===== src/rtl/grid_trace_tracker.sv =====
// Per-player trace grid: latches IR hits into a GRID_N x GRID_N trace map and colours the current VGA pixel.
// Optional snitch blinking is enabled with the SNITCH_BLINK_EN macro.
module grid_trace_tracker #(
  parameter int GRID_N       = 4,
  parameter int X0           = 120,
  parameter int Y0           = 40,
  parameter int BOX_W        = 100,
  parameter int BOX_H        = 100,
  parameter int HOLD_CYCLES  = 10000000,
  parameter int BROOM_CELL   = 6,
  parameter int BLINK_CYCLES = 12500000,
  localparam int NC          = GRID_N * GRID_N,
  localparam int CW          = $clog2(NC + 1)
) (
  input  logic          clk,
  input  logic          reset,
  input  logic [8:0]    row,
  input  logic [9:0]    col,
  input  logic [NC-1:0] ir_in,
  input  logic [3:0]    house,
  input  logic          broom_powerup,
  input  logic          two_player_mode,
  input  logic          clear_my_trace,
  input  logic          reset_trace,
  input  logic [NC-1:0] snitch_location,
  input  logic [NC-1:0] displayed_trace,
  output logic [NC-1:0] already_traced,
  output logic          color_in_box,
  output logic [7:0]    box_color,
  output logic          reset_other_player_trace,
  output logic          trace_complete,
  output logic [CW-1:0] hit_count,
  output logic [CW-1:0] miss_count
);

  localparam int HW = $clog2(HOLD_CYCLES + 1);

  logic [HW-1:0]     hold_cnt;
  logic              hold_idle;
  logic              broom_clear;
  logic              complete_now;
  logic              complete_q;
  logic [GRID_N-1:0] row_hit;
  logic [GRID_N-1:0] col_hit;
  logic [NC-1:0]     cell_mask;
  logic [31:0]       row_w;
  logic [31:0]       col_w;
  logic              in_cell;
  logic              traced_at;
  logic              snitch_at;
  logic              target_at;
  logic              pix_lit;
  logic              snitch_pix;
  logic [7:0]        snitch_color;
  logic [7:0]        color_d;

  function automatic logic [CW-1:0] popcount(input logic [NC-1:0] v);
    logic [CW-1:0] n;
    n = '0;
    for (int i = 0; i < NC; i++) n = n + CW'(v[i]);
    return n;
  endfunction

  assign hold_idle   = (hold_cnt == '0);
  assign broom_clear = (~two_player_mode & broom_powerup & ir_in[BROOM_CELL]) |
                       (two_player_mode & clear_my_trace);

  always_ff @(posedge clk) begin
    if (reset) begin
      hold_cnt <= '0;
    end else if (reset_trace) begin
      hold_cnt <= HW'(HOLD_CYCLES);
    end else if (!hold_idle) begin
      hold_cnt <= hold_cnt - HW'(1);
    end
  end

  // Clear sources outrank the latch; the latch itself is not pixel-gated.
  always_ff @(posedge clk) begin
    if (reset) begin
      already_traced <= '0;
    end else if (!hold_idle) begin
      already_traced <= '0;
    end else if (broom_clear) begin
      already_traced <= '0;
    end else begin
      already_traced <= already_traced | ir_in;
    end
  end

  // One comparator pair per grid row and per grid column; a cell is their AND.
  assign row_w = 32'(row);
  assign col_w = 32'(col);

  for (genvar r = 0; r < GRID_N; r++) begin : g_row
    assign row_hit[r] = (row_w >= 32'(Y0 + r * BOX_H)) && (row_w < 32'(Y0 + (r + 1) * BOX_H));
  end

  for (genvar c = 0; c < GRID_N; c++) begin : g_col
    assign col_hit[c] = (col_w >= 32'(X0 + c * BOX_W)) && (col_w < 32'(X0 + (c + 1) * BOX_W));
  end

  for (genvar i = 0; i < NC; i++) begin : g_cell
    assign cell_mask[i] = row_hit[i / GRID_N] & col_hit[i % GRID_N];
  end

  assign in_cell   = |cell_mask;
  assign traced_at = |(cell_mask & already_traced);
  assign snitch_at = |(cell_mask & already_traced & snitch_location);
  assign target_at = |(cell_mask & displayed_trace);

`ifdef SNITCH_BLINK_EN
  localparam int BW = (BLINK_CYCLES > 1) ? $clog2(BLINK_CYCLES) : 1;

  logic [BW-1:0] blink_cnt;
  logic          blink;

  always_ff @(posedge clk) begin
    if (reset) begin
      blink_cnt <= '0;
      blink     <= 1'b0;
    end else if (blink_cnt == BW'(BLINK_CYCLES - 1)) begin
      blink_cnt <= '0;
      blink     <= ~blink;
    end else begin
      blink_cnt <= blink_cnt + BW'(1);
    end
  end

  assign snitch_color = blink ? 8'h50 : 8'h00;
`else
  assign snitch_color = 8'h50;
`endif

  always_comb begin
    pix_lit    = in_cell & traced_at & hold_idle;
    snitch_pix = in_cell & snitch_at;
    color_d    = 8'h00;
    if (snitch_pix) begin
      color_d = snitch_color;
    end else if (!pix_lit || house == 4'b0000) begin
      color_d = 8'h00;
    end else if (house[3]) begin
      color_d = target_at ? 8'h9A : 8'h99;
    end else if (house[2]) begin
      color_d = target_at ? 8'h16 : 8'h17;
    end else if (house[1]) begin
      color_d = target_at ? 8'h49 : 8'h50;
    end else begin
      color_d = target_at ? 8'hDC : 8'hDD;
    end
  end

  assign complete_now = (displayed_trace != '0) &&
                        ((already_traced & displayed_trace) == displayed_trace) && hold_idle;

  always_ff @(posedge clk) begin
    if (reset) begin
      color_in_box             <= 1'b0;
      box_color                <= 8'h00;
      reset_other_player_trace <= 1'b0;
      trace_complete           <= 1'b0;
      complete_q               <= 1'b0;
      hit_count                <= '0;
      miss_count               <= '0;
    end else begin
      color_in_box             <= pix_lit;
      box_color                <= color_d;
      reset_other_player_trace <= two_player_mode & broom_powerup & ir_in[BROOM_CELL];
      trace_complete           <= complete_now & ~complete_q;
      complete_q               <= complete_now;
      hit_count                <= popcount(already_traced & displayed_trace);
      miss_count               <= popcount(already_traced & ~displayed_trace);
    end
  end

endmodule


===== config.mk =====
export PLATFORM = ihp-sg13g2
export DESIGN_NAME = grid_trace_tracker
export DESIGN_NICKNAME = d
export VERILOG_FILES = /design/src/rtl/grid_trace_tracker.sv
export SDC_FILE = /design/constraint.sdc
export NUM_CORES = 1
export LEC_CHECK = 0
export ABC_AREA = 1
export BUFFER_PORTS_ARGS = -buffer_cell sg13g2_buf_2
export CAP_MARGIN = 5
export CORE_UTILIZATION = 60
export DETAILED_ROUTE_END_ITERATION = 16
export PLACE_DENSITY_LB_ADDON = 0.25
export REMOVE_ABC_BUFFERS = 1
export SLEW_MARGIN = 20
export SYNTH_ARGS = -nofsm -noshare
export SYNTH_HDL_FRONTEND = slang
export SYNTH_SLANG_ARGS = --single-unit
export TNS_END_PERCENT = 1

===== constraint.sdc =====
create_clock -name clk -period 3.4 [get_ports clk]
set_input_delay 0.34 -clock clk [delete_from_list [all_inputs] [get_ports clk]]
set_output_delay 0.34 -clock clk [all_outputs]
set_load 0.005 [all_outputs]

==> Flow_metrics.wiki, run 1 <==
{| class="wikitable"
! Metric !! Value
|-
| Outcome || finished with violations
|-
| Layout overhead on the synthesized area || 22.9%
|-
| Wl on Metal2 || 9.58 mm
|-
| Worst Path Class, Setup || reg2reg
|-
| Placed wire-length estimate after detailed placement || 15.3 mm
|-
| Clock Tree Root || sg13g2_buf_4
|-
| Sink Count || 61
|-
| Largest net degree at the start of global routing || 17
|-
| Number of max-capacitance violations reported || 0
|-
| Element type at the critical path start || flip-flop
|-
| Shortest clock period the worst path allows after layout || 2530 ps
|-
| I/O Buffers || 108
|-
| Number of buffers on the longest clock path || 2
|-
| Setup violation total in the final timing report || 0
|-
| Number of clock buffers inserted by TritonCTS || 17
|-
| Final WS setup || 870 ps
|-
| Hold bufs inserted after CTS || 0
|-
| Cell chain of the critical path || nor2_2 > nand2b_2 > nor2_2 > nand2_2 > nor2_2 > nand2_2 > nor2_2 > nand2_2 > nor2_2 > nand2_2 > nor2_2 > nand3_1 > nor2_2 > nand2_2 > nor2_2 > nand2b_2 > nor2_2 > buf_1 > nand3_1 > buf_1 > a21oi_1
|-
| Pins over their fanout limit || 1
|-
| Clock transition at the registers of the reported paths || 30 ps
|-
| Remaining number of nets flagged by the antenna check after routing || 0
|-
| Netlist area before placement || 0.00789 sq mm
|-
| Number of diodes added for antenna fixing || 0
|-
| Cell taking the most area after synthesis || sg13g2_dfrbpq_1
|-
| Total power || 1.71 mW
|-
| Share of synthesized area occupied by flip-flops and latches || 37.9%
|-
| Crit path arrival time || 2730 ps
|-
| Synthesized area per cell || 12.0 sq um
|-
| Number of design rule violations left after detail routing || 0
|-
| Per-cell via count in the routed design || 5.65
|-
| Combined area of the multi-input logic cells || 0.00423 sq mm
|-
| Setup repair after global routing missed its margin || false
|-
| Die ar. || 0.0224 sq mm
|-
| Core region area || 0.0125 sq mm
|-
| Worst slack after detailed placement || 879 ps
|-
| Pre-antenna DRT Iters || 4
|-
| Chip width || 150 um
|-
| Actual slew at the worst max-slew pin || 399 ps
|-
| Die height || 150 um
|-
| Power per cell area || 176 mW/mm^2
|-
| Metal3 layer usage reported by global route || 15.9%
|-
| Unique masters post-synth || 32
|-
| Setup Fix Bufs, Post-CTS || 0
|-
| Worst supply voltage drop on vdd || 5500 uV
|-
| Routed length on Metal3 || 7.20 mm
|-
| Min-Delay Path Class || in2reg
|-
| Fraction of synthesized cell area in xor and xnor cells || 4.05%
|-
| Metal2 track demand over resource || 29.7%
|-
| Cell leakage power || 226 nW
|-
| Post-synthesis compound-gate area fraction || 11.1%
|-
| Required time at the endpoint of the critical path || 3600 ps
|-
| Largest family of logic cells by synthesized area || simple AND/OR/NAND/NOR gates
|-
| Starting density of the core || 63.0%
|-
| CP max stage cell || sg13g2_nand3_1
|-
| Number of top-level pins || 114
|-
| FF/Latch Area || 0.00299 sq mm
|-
| Wire length on Metal4 || 1.37 mm
|-
| H-tree levels || 4
|-
| Layer with the highest usage || Metal2
|-
| Wirelength, routed || 18.2 mm
|-
| Yosys top cell area share || 37.9%
|-
| Summed negative setup slack over all endpoints || 0 ps
|-
| Most common cell on crit path || sg13g2_nor2_2
|-
| FILL cells || 591
|-
| Endpoint kind of the worst setup timing path || flip-flop
|-
| Maximum cell stage delay along the critical path || 310 ps
|-
| Standard-cell row count || 29
|-
| Setup skew after layout || 4.70 ps
|-
| Grt total ovfl || 0
|-
| Highest achievable clock rate || 395 MHz
|-
| Failing checks || max-fanout violations
|-
| TritonCTS clock tree || built
|-
| First-pass GRT wire length || 28.4 mm
|-
| Leading post-synthesis cells by cell area || sg13g2_dfrbpq_1, sg13g2_nand2_1, sg13g2_inv_1
|-
| Share of the clock period used by the worst path || 74.4%
|-
| Flip-flop and latch count after synthesis || 61
|-
| Routed wire length per instance || 21.5 um
|-
| Tap cells || 0
|-
| Number of global-route vias before repair || 4434
|-
| Number of nets in the layout || 920
|-
| Count of mapped cells out of synthesis || 657
|-
| Clock latency on the worst-skew pair || 330 ps
|-
| Fraction of the mapped netlist area in simple logic gates || 38.4%
|-
| Final RePlAce weighted congestion || 0.566
|-
| Fraction of layout instances using a drive strength above 1 || 16.9%
|-
| Count of synthesis-stage warnings from yosys || 1
|-
| Detailed-route via count || 4767
|-
| Slew Limit Headroom || 84.1%
|-
| Multiplexer share of the synthesized area || 0%
|-
| Number of hold violations in the final report || 0
|-
| Metal4 capacity usage during global routing || 0.863%
|-
| Maximum net fanout on the critical path || 8
|-
| Global router's overall resource usage || 11.2%
|-
| Final max-slew violation count || 0
|-
| PostCTS Resize Cnt || 0
|-
| Worst hold slack across all endpoints || 183 ps
|-
| Drt initial violations || 268
|-
| Number of antenna violations at the first check in global routing || 0
|}
routing by layer:
| metal | share of wire (%) | vias to the layer above |
|---|---|---|
| Metal1 | - | 2471 |
| Metal2 | 53 | 2067 |
| Metal3 | 40 | 225 |
| Metal4 | 7.5 | 4 |
| Metal5 | 0.13 | - |
registers in the layout, indices dropped and copies added (netlist names):
name / flops
reset_other_player_trace: 1
complete_q: 1
hit_count: 5
color_in_box: 1
already_traced: 16
miss_count: 5
hold_cnt: 24
trace_complete: 1
box_color: 7
layout make-up:
class	instances	share of cell area [%]
tie	62	4.64
clock inverter	3	0.168
clock buffer	17	4.04
multi-input combinational	477	43.6
inverter	107	6.02
sequential	61	30.8
timing repair buffer	117	10.8
metrics by stage:
step | std cells | utilization (%) | instance area, sq um
floorplan | 707 | - | 8250
global placement | 824 | 74.2 | 9300
global route | 844 | 77.5 | 9710
CTS | 844 | 77.5 | 9710
detailed placement | 824 | 74.2 | 9300
finish | 844 | 77.5 | 9710
cell usage after synthesis, drive strengths merged:
cell type	instances
or4	1
nand4	7
o21ai	20
inv	107
nor2b	17
nor2	87
or3	1
and3	6
tiehi	1
and2	14
xor2	6
nand2	130
buf	10
dfrbpq	61
nor4	9
nand2b	8
nand3	60
a22oi	9
xnor2	16
and4	2
or2	1
tielo	1
a21oi	60
nor3	19
a21o	1
a221oi	3
logic make-up after synthesis:
family                    after synthesis
xor gates and xnor gates               22
and+or+nand+nor                       362
AOI/OAI and AO/OA                      93
other                                   2
DFF                                    61
buffers and inverters                 117
critical path, delay by kind of cell, from the launching register on:
kind	cells	cell delay (ps)
AND/OR/NAND/NOR	18	1710
buffers and inverters	2	380
flip-flops	1	200
AO/OA/AOI/OAI	1	90
cells in the final DEF, fill, tap and decap left out, types with 2 or more instances in the layout:
cell type | synthesis | final
sg13g2_nand4_1 | 7 | 7
sg13g2_nor4_1 | 9 | 9
sg13g2_dfrbpq_1 | 61 | 61
sg13g2_inv_1 | 106 | 109
sg13g2_xnor2_1 | 16 | 16
sg13g2_nand2_1 | 125 | 125
sg13g2_nor3_1 | 18 | 18
sg13g2_and2_1 | 14 | 14
sg13g2_a22oi_1 | 9 | 9
sg13g2_nor2_2 | 9 | 9
sg13g2_a221oi_1 | 3 | 3
sg13g2_nand2_2 | 5 | 5
sg13g2_and4_1 | 2 | 2
sg13g2_nand3_1 | 60 | 60
sg13g2_tiehi | 1 | 61
sg13g2_o21ai_1 | 20 | 20
sg13g2_xor2_1 | 6 | 6
sg13g2_nand2b_2 | 2 | 2
sg13g2_buf_2 | 3 | 108
sg13g2_nor2b_1 | 17 | 17
sg13g2_buf_1 | 7 | 9
sg13g2_nor2_1 | 78 | 78
sg13g2_and3_1 | 6 | 6
sg13g2_nand2b_1 | 6 | 6
sg13g2_a21oi_1 | 60 | 60
sg13g2_buf_8 | 0 | 16
power by group:
part | internal, mW | switching, mW
Clock | 0.356 | 0.206
Combinational | 0.0570 | 0.0875
Sequential | 0.993 | 0.00735
Total | 1.41 | 0.300
worst paths after layout:
path / start / end / slack (ps) / depth (start not counted)
worst min register to register: complete_q$_SDFF_PP0_ / trace_complete$_SDFF_PP0_ / 240 / 1
worst max register to register: hold_cnt[0]$_SDFFE_PP0N_ / already_traced[5]$_SDFF_PP0_ / 870 / 21
worst min-delay path: ir_in[15] / already_traced[15]$_SDFF_PP0_ / 180 / 3
worst max-delay path: hold_cnt[0]$_SDFFE_PP0N_ / already_traced[5]$_SDFF_PP0_ / 870 / 21
No activity file was read; power rests on OpenSTA's default activity.
==> run 2, diff against run 1 <==
CORE_UTILIZATION = 50   (was 60)
clock period = 2.2 ns   (was 3.4 ns; I/O delays follow)
==> run 2 against run 1 <==
Compared with the run above: the flow finishes with violations (max-fanout violations, negative setup slack); critical path type unchanged; clock power is 58% higher; clock skew is 2.2 ps higher; routed wire length is 6.7% higher; critical endpoint is now hold_cnt[9]$_SDFFE_PP0P_; largest cell class unchanged.
==> Flow_metrics.wiki, run 2 (synthesis gave the netlist of run 1 again) <==
{| class="wikitable"
! Metric !! Value
|-
| Outcome || finished with violations
|-
| Failing checks || max-fanout violations, negative setup slack
|-
| Standard-cell row count || 32 (+10%)
|-
| Grt total ovfl || 0 (unchanged)
|-
| Routed wire length per instance || 21.4 um (-0.61%)
|-
| Number of clock buffers inserted by TritonCTS || 17 (unchanged)
|-
| Final RePlAce weighted congestion || 0.562 (-0.67%)
|-
| Number of non-filler instances in the completed layout || 906 (+7.3%)
|-
| Setup skew after layout || 6.92 ps (+2.22 ps)
|-
| Sw Pwr || 0.502 mW (+67%)
|-
| Share of the clock period used by the worst path || 100% (+26 points)
|-
| Clock Tree Root || sg13g2_buf_4
|-
| Top register by number of flip-flops || hold_cnt
|-
| Summed negative setup slack over all endpoints || -2.43 ps (-2.43 ps)
|-
| Most common cell on crit path || sg13g2_buf_1
|-
| Drt initial violations || 351 (+31%)
|-
| Number of hold violations in the final report || 0 (unchanged)
|-
| Chip width || 161 um (+7.3%)
|-
| Combinational share of power || 10.1% (+1.6 points)
|-
| CP max stage cell || sg13g2_dfrbpq_2
|-
| I/O Buffers || 108 (unchanged)
|-
| Hold bufs inserted after CTS || 0 (unchanged)
|-
| Tap cells || 0 (unchanged)
|-
| FILL cells || 792 (+34%)
|-
| Placed wire-length estimate after detailed placement || 15.3 mm (-0.33%)
|-
| Final max-slew violation count || 0 (unchanged)
|-
| Pins over their fanout limit || 1 (unchanged)
|-
| Die height || 161 um (+7.3%)
|-
| First-pass GRT wire length || 28.1 mm (-1.2%)
|-
| Crit path arrival time || 2400 ps (-330 ps)
|-
| Final WS setup || -2.43 ps (-873 ps)
|-
| Global router's overall resource usage || 9.39% (-1.8 points)
|-
| Family with the most delay on the worst path || buffers and inverters
|-
| Number of max-capacitance violations reported || 0 (unchanged)
|-
| Worst hold slack across all endpoints || 57.1 ps (-126 ps)
|-
| Largest register FFs || 24 (unchanged)
|-
| Most common cell after layout, fill and taps aside || sg13g2_nand2_1
|-
| Min-Delay Path Class || in2reg
|-
| Final design utilization || 67.8% (-9.7 points)
|-
| Number of nets in the layout || 982 (+6.7%)
|-
| Pint || 2.21 mW (+57%)
|-
| Remaining number of nets flagged by the antenna check after routing || 0 (unchanged)
|-
| Worst supply voltage drop on vdd || 8380 uV (+52%)
|-
| Wl on Metal2 || 10.6 mm (+11%)
|-
| Detailed-route via count || 4984 (+4.6%)
|-
| Core region area || 0.0152 sq mm (+21%)
|-
| Registers with the highest flip-flop counts || hold_cnt: 24 flops, already_traced: 16 flops, box_color: 7 flops
|-
| Relative contribution of the clock network to total power || 32.8% (about the same)
|-
| Share of power burned in registers || 57.1% (-1.5 points)
|-
| Setup violation total in the final timing report || 1 (+1)
|-
| Largest net degree at the start of global routing || 17 (unchanged)
|-
| Per-cell via count in the routed design || 5.50 (-2.6%)
|-
| Number of global-route vias before repair || 4497 (+1.4%)
|-
| Shortest clock period the worst path allows after layout || 2200 ps (-327 ps)
|-
| Worst slack after detailed placement || -45.4 ps (-924 ps)
|-
| Power per cell area || 263 mW/mm^2 (+50%)
|-
| Number of diodes added for antenna fixing || 0 (unchanged)
|-
| Sink Count || 61 (unchanged)
|-
| TritonCTS clock tree || built
|-
| Slew Limit Headroom || 85.9% (+1.8 points)
|-
| Routed length on Metal3 || 7.69 mm (+6.9%)
|-
| Clock transition at the registers of the reported paths || 30 ps (about the same)
|-
| Number of design rule violations left after detail routing || 0 (unchanged)
|-
| Worst Path Class, Setup || reg2reg
|-
| H-tree levels || 4 (unchanged)
|-
| Most frequent cells in the layout || sg13g2_nand2_1, sg13g2_buf_2, sg13g2_inv_1
|-
| Die ar. || 0.0258 sq mm (+15%)
|-
| Layout overhead on the synthesized area || 30.2%
|-
| Placed Instances || 825 (+0.12%)
|-
| Buf+Inv Stages, Crit Path || 16 (+14)
|-
| Maximum cell stage delay along the critical path || 190 ps (-120 ps)
|-
| Actual slew at the worst max-slew pin || 354 ps (-44.6 ps)
|-
| Number of buffers on the longest clock path || 2 (unchanged)
|-
| Maximum net fanout on the critical path || 3 (-5)
|-
| Element type at the critical path start || flip-flop
|-
| Wire length on Metal4 || 1.07 mm (-22%)
|-
| Pre-antenna DRT Iters || 4 (unchanged)
|-
| Fraction of layout instances using a drive strength above 1 || 18.4% (+1.5 points)
|-
| Cell leakage power || 355 nW (+57%)
|-
| Endpoint kind of the worst setup timing path || flip-flop
|-
| Required time at the endpoint of the critical path || 2400 ps (-1200 ps)
|-
| Starting density of the core || 52.1% (-11 points)
|-
| Wirelength, routed || 19.4 mm (+6.7%)
|-
| Clock latency on the worst-skew pair || 330 ps (about the same)
|-
| Switching Share || 18.5% (+0.93 points)
|-
| Highest achievable clock rate || 454 MHz (+15%)
|-
| Number of antenna violations at the first check in global routing || 0 (unchanged)
|-
| Setup repair after global routing missed its margin || true
|-
| Number of top-level pins || 114 (unchanged)
|}
run 2: cell count changes in the layout (fill, tap and decap cells not counted), moves of 3 or more:
cell / change
sg13g2_a21oi_1: -7
sg13g2_a21oi_2: +7
sg13g2_buf_1: +56
sg13g2_buf_4: +3
sg13g2_nor2_1: -4
sg13g2_nor2_2: +4
run 2: worst register-to-register path, stage delays in order (launching register included):
cell and delay, ps:
sg13g2_dfrbpq_2 190, sg13g2_nor2_2 70, sg13g2_nand2b_2 60, sg13g2_nor2_2 70, sg13g2_nand2_2 70, sg13g2_nor2_2 80, sg13g2_nand2_2 70, sg13g2_nor2_2 80
sg13g2_nand2_2 70, sg13g2_nor2_2 90, sg13g2_buf_1 80, sg13g2_buf_1 70, sg13g2_buf_1 70, sg13g2_buf_1 70, sg13g2_buf_1 60, sg13g2_buf_1 70
sg13g2_buf_1 60, sg13g2_buf_1 70, sg13g2_buf_1 60, sg13g2_buf_1 60, sg13g2_buf_1 60, sg13g2_buf_1 60, sg13g2_buf_1 60, sg13g2_buf_1 70
sg13g2_buf_1 80, sg13g2_buf_1 70, sg13g2_o21ai_1 70, sg13g2_a21oi_1 80
run 2: cell type report:
type                            instances  area (sq um)  area share, %
Inverter                              107           588           5.72
Timing Repair Buffer                  179          1540           15.0
Clock buffer                           17           392           3.81
Sequential cell                        61          2990           29.1
Multi-Input combinational cell        477          4300           41.9
Clock inverter                          3          16.3          0.159
Tie cell                               62           450           4.38
run 2: repair_timing:
action                     CTS  global route
setup endpoints to repair   11            47
gates resized for setup      1            25
setup buffers                4            59
pin swaps                    3            22
run 2: stage by stage:
step	cell area, sq um	total power [mW]
floorplan	8250	1.68
global placement	9310	1.76
detailed placement	9310	1.77
CTS	9760	2.66
global route	10300	2.80
finish	10300	2.71
run 2: routing by layer:
metal	global-route usage (%)	part of all wire, %	up-vias
Metal1	-	-	2597
Metal2	25.0	55	2152
Metal3	13.7	40	231
Metal4	0.263	5.5	4
Metal5	0	0.041	-
run 2: path summary, 6_finish.rpt:
kind,slack [ps],endpoint,startpoint,depth (start not counted)
max,-2,hold_cnt[9]$_SDFFE_PP0P_,hold_cnt[1]$_SDFFE_PP0N_,27
min,60,already_traced[8]$_SDFF_PP0_,ir_in[8],3
max reg2reg,-2,hold_cnt[9]$_SDFFE_PP0P_,hold_cnt[1]$_SDFFE_PP0N_,27
min reg2reg,240,trace_complete$_SDFF_PP0_,complete_q$_SDFF_PP0_,1
run 2: power groups by stage:
| stage | Combinational, mW | Clock [mW] | Sequential (mW) |
|---|---|---|---|
| final | 0.274 | 0.887 | 1.55 |
| after global routing | 0.303 | 0.950 | 1.55 |
| after CTS | 0.217 | 0.896 | 1.54 |
| after detailed placement | 0.215 | 0 | 1.56 |
| after global placement | 0.206 | 0 | 1.56 |
| after floorplan | 0.121 | 0 | 1.56 |
==> run 3, diff against run 2 <==
ABC_AREA = unset   (was 1)
CORE_UTILIZATION = 51   (was 50)
==> run 3 against run 2 <==
Compared with the run above: the flow finishes with violations (max-fanout violations); register-to-register slack gained 90 ps; sequential cell count unchanged; highest routed layer unchanged; critical path depth fell by 17; maximum frequency is 4.3% higher; worst setup slack better by 91 ps; combinational power decreased by 9.1%; via count is 1.0% lower; global-route usage is 0.81 points higher.
==> Flow_metrics.wiki, run 3 <==
{| class="wikitable"
! Metric !! Value
|-
| Slew Limit Headroom || 84.6% (-1.3 points)
|-
| Starting density of the core || 52.8% (+0.67 points)
|-
| CP max stage cell || sg13g2_dfrbpq_1
|-
| Most used DFF post-synth || sg13g2_dfrbpq_1
|-
| Number of design rule violations left after detail routing || 0 (unchanged)
|-
| Yosys top cell area share || 35.6% (-2.3 points)
|-
| Count of mapped cells out of synthesis || 616 (-6.2%)
|-
| Shortest clock period the worst path allows after layout || 2110 ps (-91.5 ps)
|-
| Failing checks || max-fanout violations
|-
| Cell types with the highest counts after synthesis || sg13g2_nor2_1, sg13g2_dfrbpq_1, sg13g2_nand2_1
|-
| First-pass GRT wire length || 31.1 mm (+11%)
|-
| Synthesized area per cell || 13.6 sq um (+14%)
|-
| Number of diodes added for antenna fixing || 0 (unchanged)
|-
| Clock transition at the registers of the reported paths || 30 ps (about the same)
|-
| Worst supply voltage drop on vdd || 4500 uV (-46%)
|-
| Detailed-route via count || 4934 (-1.0%)
|-
| Required time at the endpoint of the critical path || 2400 ps (about the same)
|-
| Registers with the highest flip-flop counts || hold_cnt: 24 flops, already_traced: 16 flops, box_color: 7 flops
|-
| Number of top-level pins || 114 (unchanged)
|-
| Wirelength, routed || 20.0 mm (+3.1%)
|-
| Share of the clock period used by the worst path || 96.0% (-4.2 points)
|-
| Setup repair after global routing missed its margin || true
|-
| Actual slew at the worst max-slew pin || 386 ps (+31.8 ps)
|-
| Cell leakage power || 405 nW (+14%)
|-
| Grt total ovfl || 0 (unchanged)
|-
| Number of global-route vias before repair || 4830 (+7.4%)
|-
| Top register by number of flip-flops || hold_cnt
|-
| Layer with the highest usage || Metal2
|-
| Placed wire-length estimate after detailed placement || 15.9 mm (+4.2%)
|-
| Number of max-capacitance violations reported || 0 (unchanged)
|-
| Number of hold violations in the final report || 0 (unchanged)
|-
| Clock Tree Root || sg13g2_buf_4
|-
| Most common cell after layout, fill and taps aside || sg13g2_buf_2
|-
| Final design utilization || 64.4% (-3.4 points)
|-
| Final RePlAce weighted congestion || 0.595 (+6.0%)
|-
| Most common cell on crit path || sg13g2_a22oi_1
|-
| Standard-cell row count || 33 (+3.1%)
|-
| Buf+Inv Stages, Crit Path || 0 (-16)
|-
| Endpoint kind of the worst setup timing path || flip-flop
|-
| Setup violation total in the final timing report || 0 (-1)
|-
| Per-cell via count in the routed design || 6.07 (+10%)
|-
| Hold bufs inserted after CTS || 0 (unchanged)
|-
| Unique masters post-synth || 35 (+9.4%)
|-
| Worst Path Class, Setup || reg2reg
|-
| Final max-slew violation count || 0 (unchanged)
|-
| Fraction of layout instances using a drive strength above 1 || 18.0% (-0.47 points)
|-
| I/O Buffers || 108 (unchanged)
|-
| Number of buffers on the longest clock path || 2 (unchanged)
|-
| Family with the most delay on the worst path || simple AND/OR/NAND/NOR gates
|-
| Chip width || 163 um (+1.7%)
|-
| Netlist area before placement || 0.00840 sq mm (+6.5%)
|-
| Crit path arrival time || 2310 ps (-90 ps)
|-
| FILL cells || 839 (+5.9%)
|-
| Largest net degree at the start of global routing || 17 (unchanged)
|-
| Metal2 track demand over resource || 26.1% (+1.1 points)
|-
| Cell taking the most area after synthesis || sg13g2_dfrbpq_1
|-
| Element type at the critical path start || flip-flop
|-
| Metal3 layer usage reported by global route || 15.7% (+2.0 points)
|-
| Pre-antenna DRT Iters || 5 (+1)
|-
| Maximum net fanout on the critical path || 7 (+4)
|-
| Leading post-synthesis cells by cell area || sg13g2_dfrbpq_1, sg13g2_xnor2_1, sg13g2_nor2_1
|-
| Metal4 capacity usage during global routing || 0.223% (-0.040 points)
|-
| Outcome || finished with violations
|-
| Setup skew after layout || 6.29 ps (-0.626 ps)
|-
| Total power || 2.68 mW (-1.1%)
|-
| Number of antenna violations at the first check in global routing || 0 (unchanged)
|-
| Clock latency on the worst-skew pair || 330 ps (about the same)
|-
| Most frequent cells in the layout || sg13g2_buf_2, sg13g2_nor2_1, sg13g2_tiehi
|-
| Flip-flop and latch count after synthesis || 61 (unchanged)
|-
| Pins over their fanout limit || 1 (unchanged)
|-
| Remaining number of nets flagged by the antenna check after routing || 0 (unchanged)
|-
| H-tree levels || 4 (unchanged)
|-
| Largest register FFs || 24 (unchanged)
|-
| Power per cell area || 261 mW/mm^2 (-0.91%)
|-
| Number of clock buffers inserted by TritonCTS || 17 (unchanged)
|-
| Cell chain of the critical path || nand2b_2 > o21ai_1 > a22oi_1 > o21ai_1 > a22oi_1 > nor3_1 > nor4_1 > nor4_2 > a22oi_1 > nor4_2
|-
| Die height || 163 um (+1.7%)
|-
| Maximum cell stage delay along the critical path || 300 ps (+110 ps)
|-
| Sink Count || 61 (unchanged)
|-
| Count of synthesis-stage warnings from yosys || 1 (unchanged)
|-
| Share of synthesized area occupied by flip-flops and latches || 35.6% (-2.3 points)
|-
| Highest achievable clock rate || 474 MHz (+4.3%)
|-
| Most instantiated library cell after synthesis || sg13g2_nor2_1
|-
| Global router's overall resource usage || 10.2% (+0.81 points)
|-
| Die ar. || 0.0267 sq mm (+3.4%)
|-
| Drt initial violations || 322 (-8.3%)
|-
| Layout overhead on the synthesized area || 22.1%
|-
| Min-Delay Path Class || in2reg
|-
| TritonCTS clock tree || built
|-
| Routed wire length per instance || 24.6 um (+15%)
|-
| Core region area || 0.0159 sq mm (+5.1%)
|-
| Tap cells || 0 (unchanged)
|-
| Number of nets in the layout || 889 (-9.5%)
|}
## run 3: path summary, 6_finish.rpt
check                                             startpoint                            to  slack, ps  cells after the start
worst min-delay path                                ir_in[8]  already_traced[8]$_SDFF_PP0_         60                      3
worst max register to register  already_traced[1]$_SDFF_PP0_      miss_count[3]$_SDFF_PP0_         90                     10
worst min register to register         complete_q$_SDFF_PP0_     trace_complete$_SDFF_PP0_        250                      1
worst max-delay path            already_traced[1]$_SDFF_PP0_      miss_count[3]$_SDFF_PP0_         90                     10
## run 3: metrics by stage
stage | instances | TNS, ps | area, sq um | setup slack (ps) | hold WS (ps)
2_1_floorplan | 648 | 0 | 8570 | 278 | 214
3_3_place_gp | 780 | 0 | 9730 | 150 | 240
3_5_place_dp | 780 | 0 | 9730 | 39.4 | 245
4_1_cts | 800 | 0 | 10100 | 25.5 | 48.2
5_1_grt | 813 | -185 | 10300 | -82.9 | 36.6
6_report | 813 | 0 | 10300 | 89.0 | 58.9
## run 3: routing by layer
layer   routed length [um]  up-vias
Metal5                  40        -
Metal4                1160       11
Metal3                8490      207
Metal2               10300     2207
Metal1                   -     2509
## run 3: report_power, final
group,total [mW],switching (mW),internal (mW)
combinational,0.249,0.140,0.109
clock,0.874,0.323,0.551
sequential,1.55,0.0161,1.54
total,2.68,0.479,2.20
## run 3: tightest hold or removal path, stage by stage
cell and delay, ps:
sg13g2_buf_2 60, sg13g2_nor2_1 50, sg13g2_nor2_1 30
## run 3: cell type report
| cell class | count | area, sq um | area share (%) |
|---|---|---|---|
| tie cells | 62 | 450 | 4.39 |
| clock buffers | 17 | 392 | 3.82 |
| flip-flops and latches | 61 | 2990 | 29.2 |
| clock inverters | 3 | 16.3 | 0.159 |
| multi-input cells | 504 | 5040 | 49.1 |
| inverters | 21 | 114 | 1.11 |
| repair buffers | 145 | 1250 | 12.2 |
## run 3: what timing repair did
action / CTS / global route
endpoints found under the setup margin: 0 / 7
gates resized for setup: 0 / 8
setup buffers: 0 / 13
## run 3: cells by family after synthesis
group | after synthesis | synth area share [%]
simple gates | 333 | 36.0
compound gates | 114 | 13.7
flops | 61 | 35.6
xor+xnor | 52 | 8.98
buf+inv | 49 | 4.51
mux | 5 | 1.08
other cells | 2 | 0.173
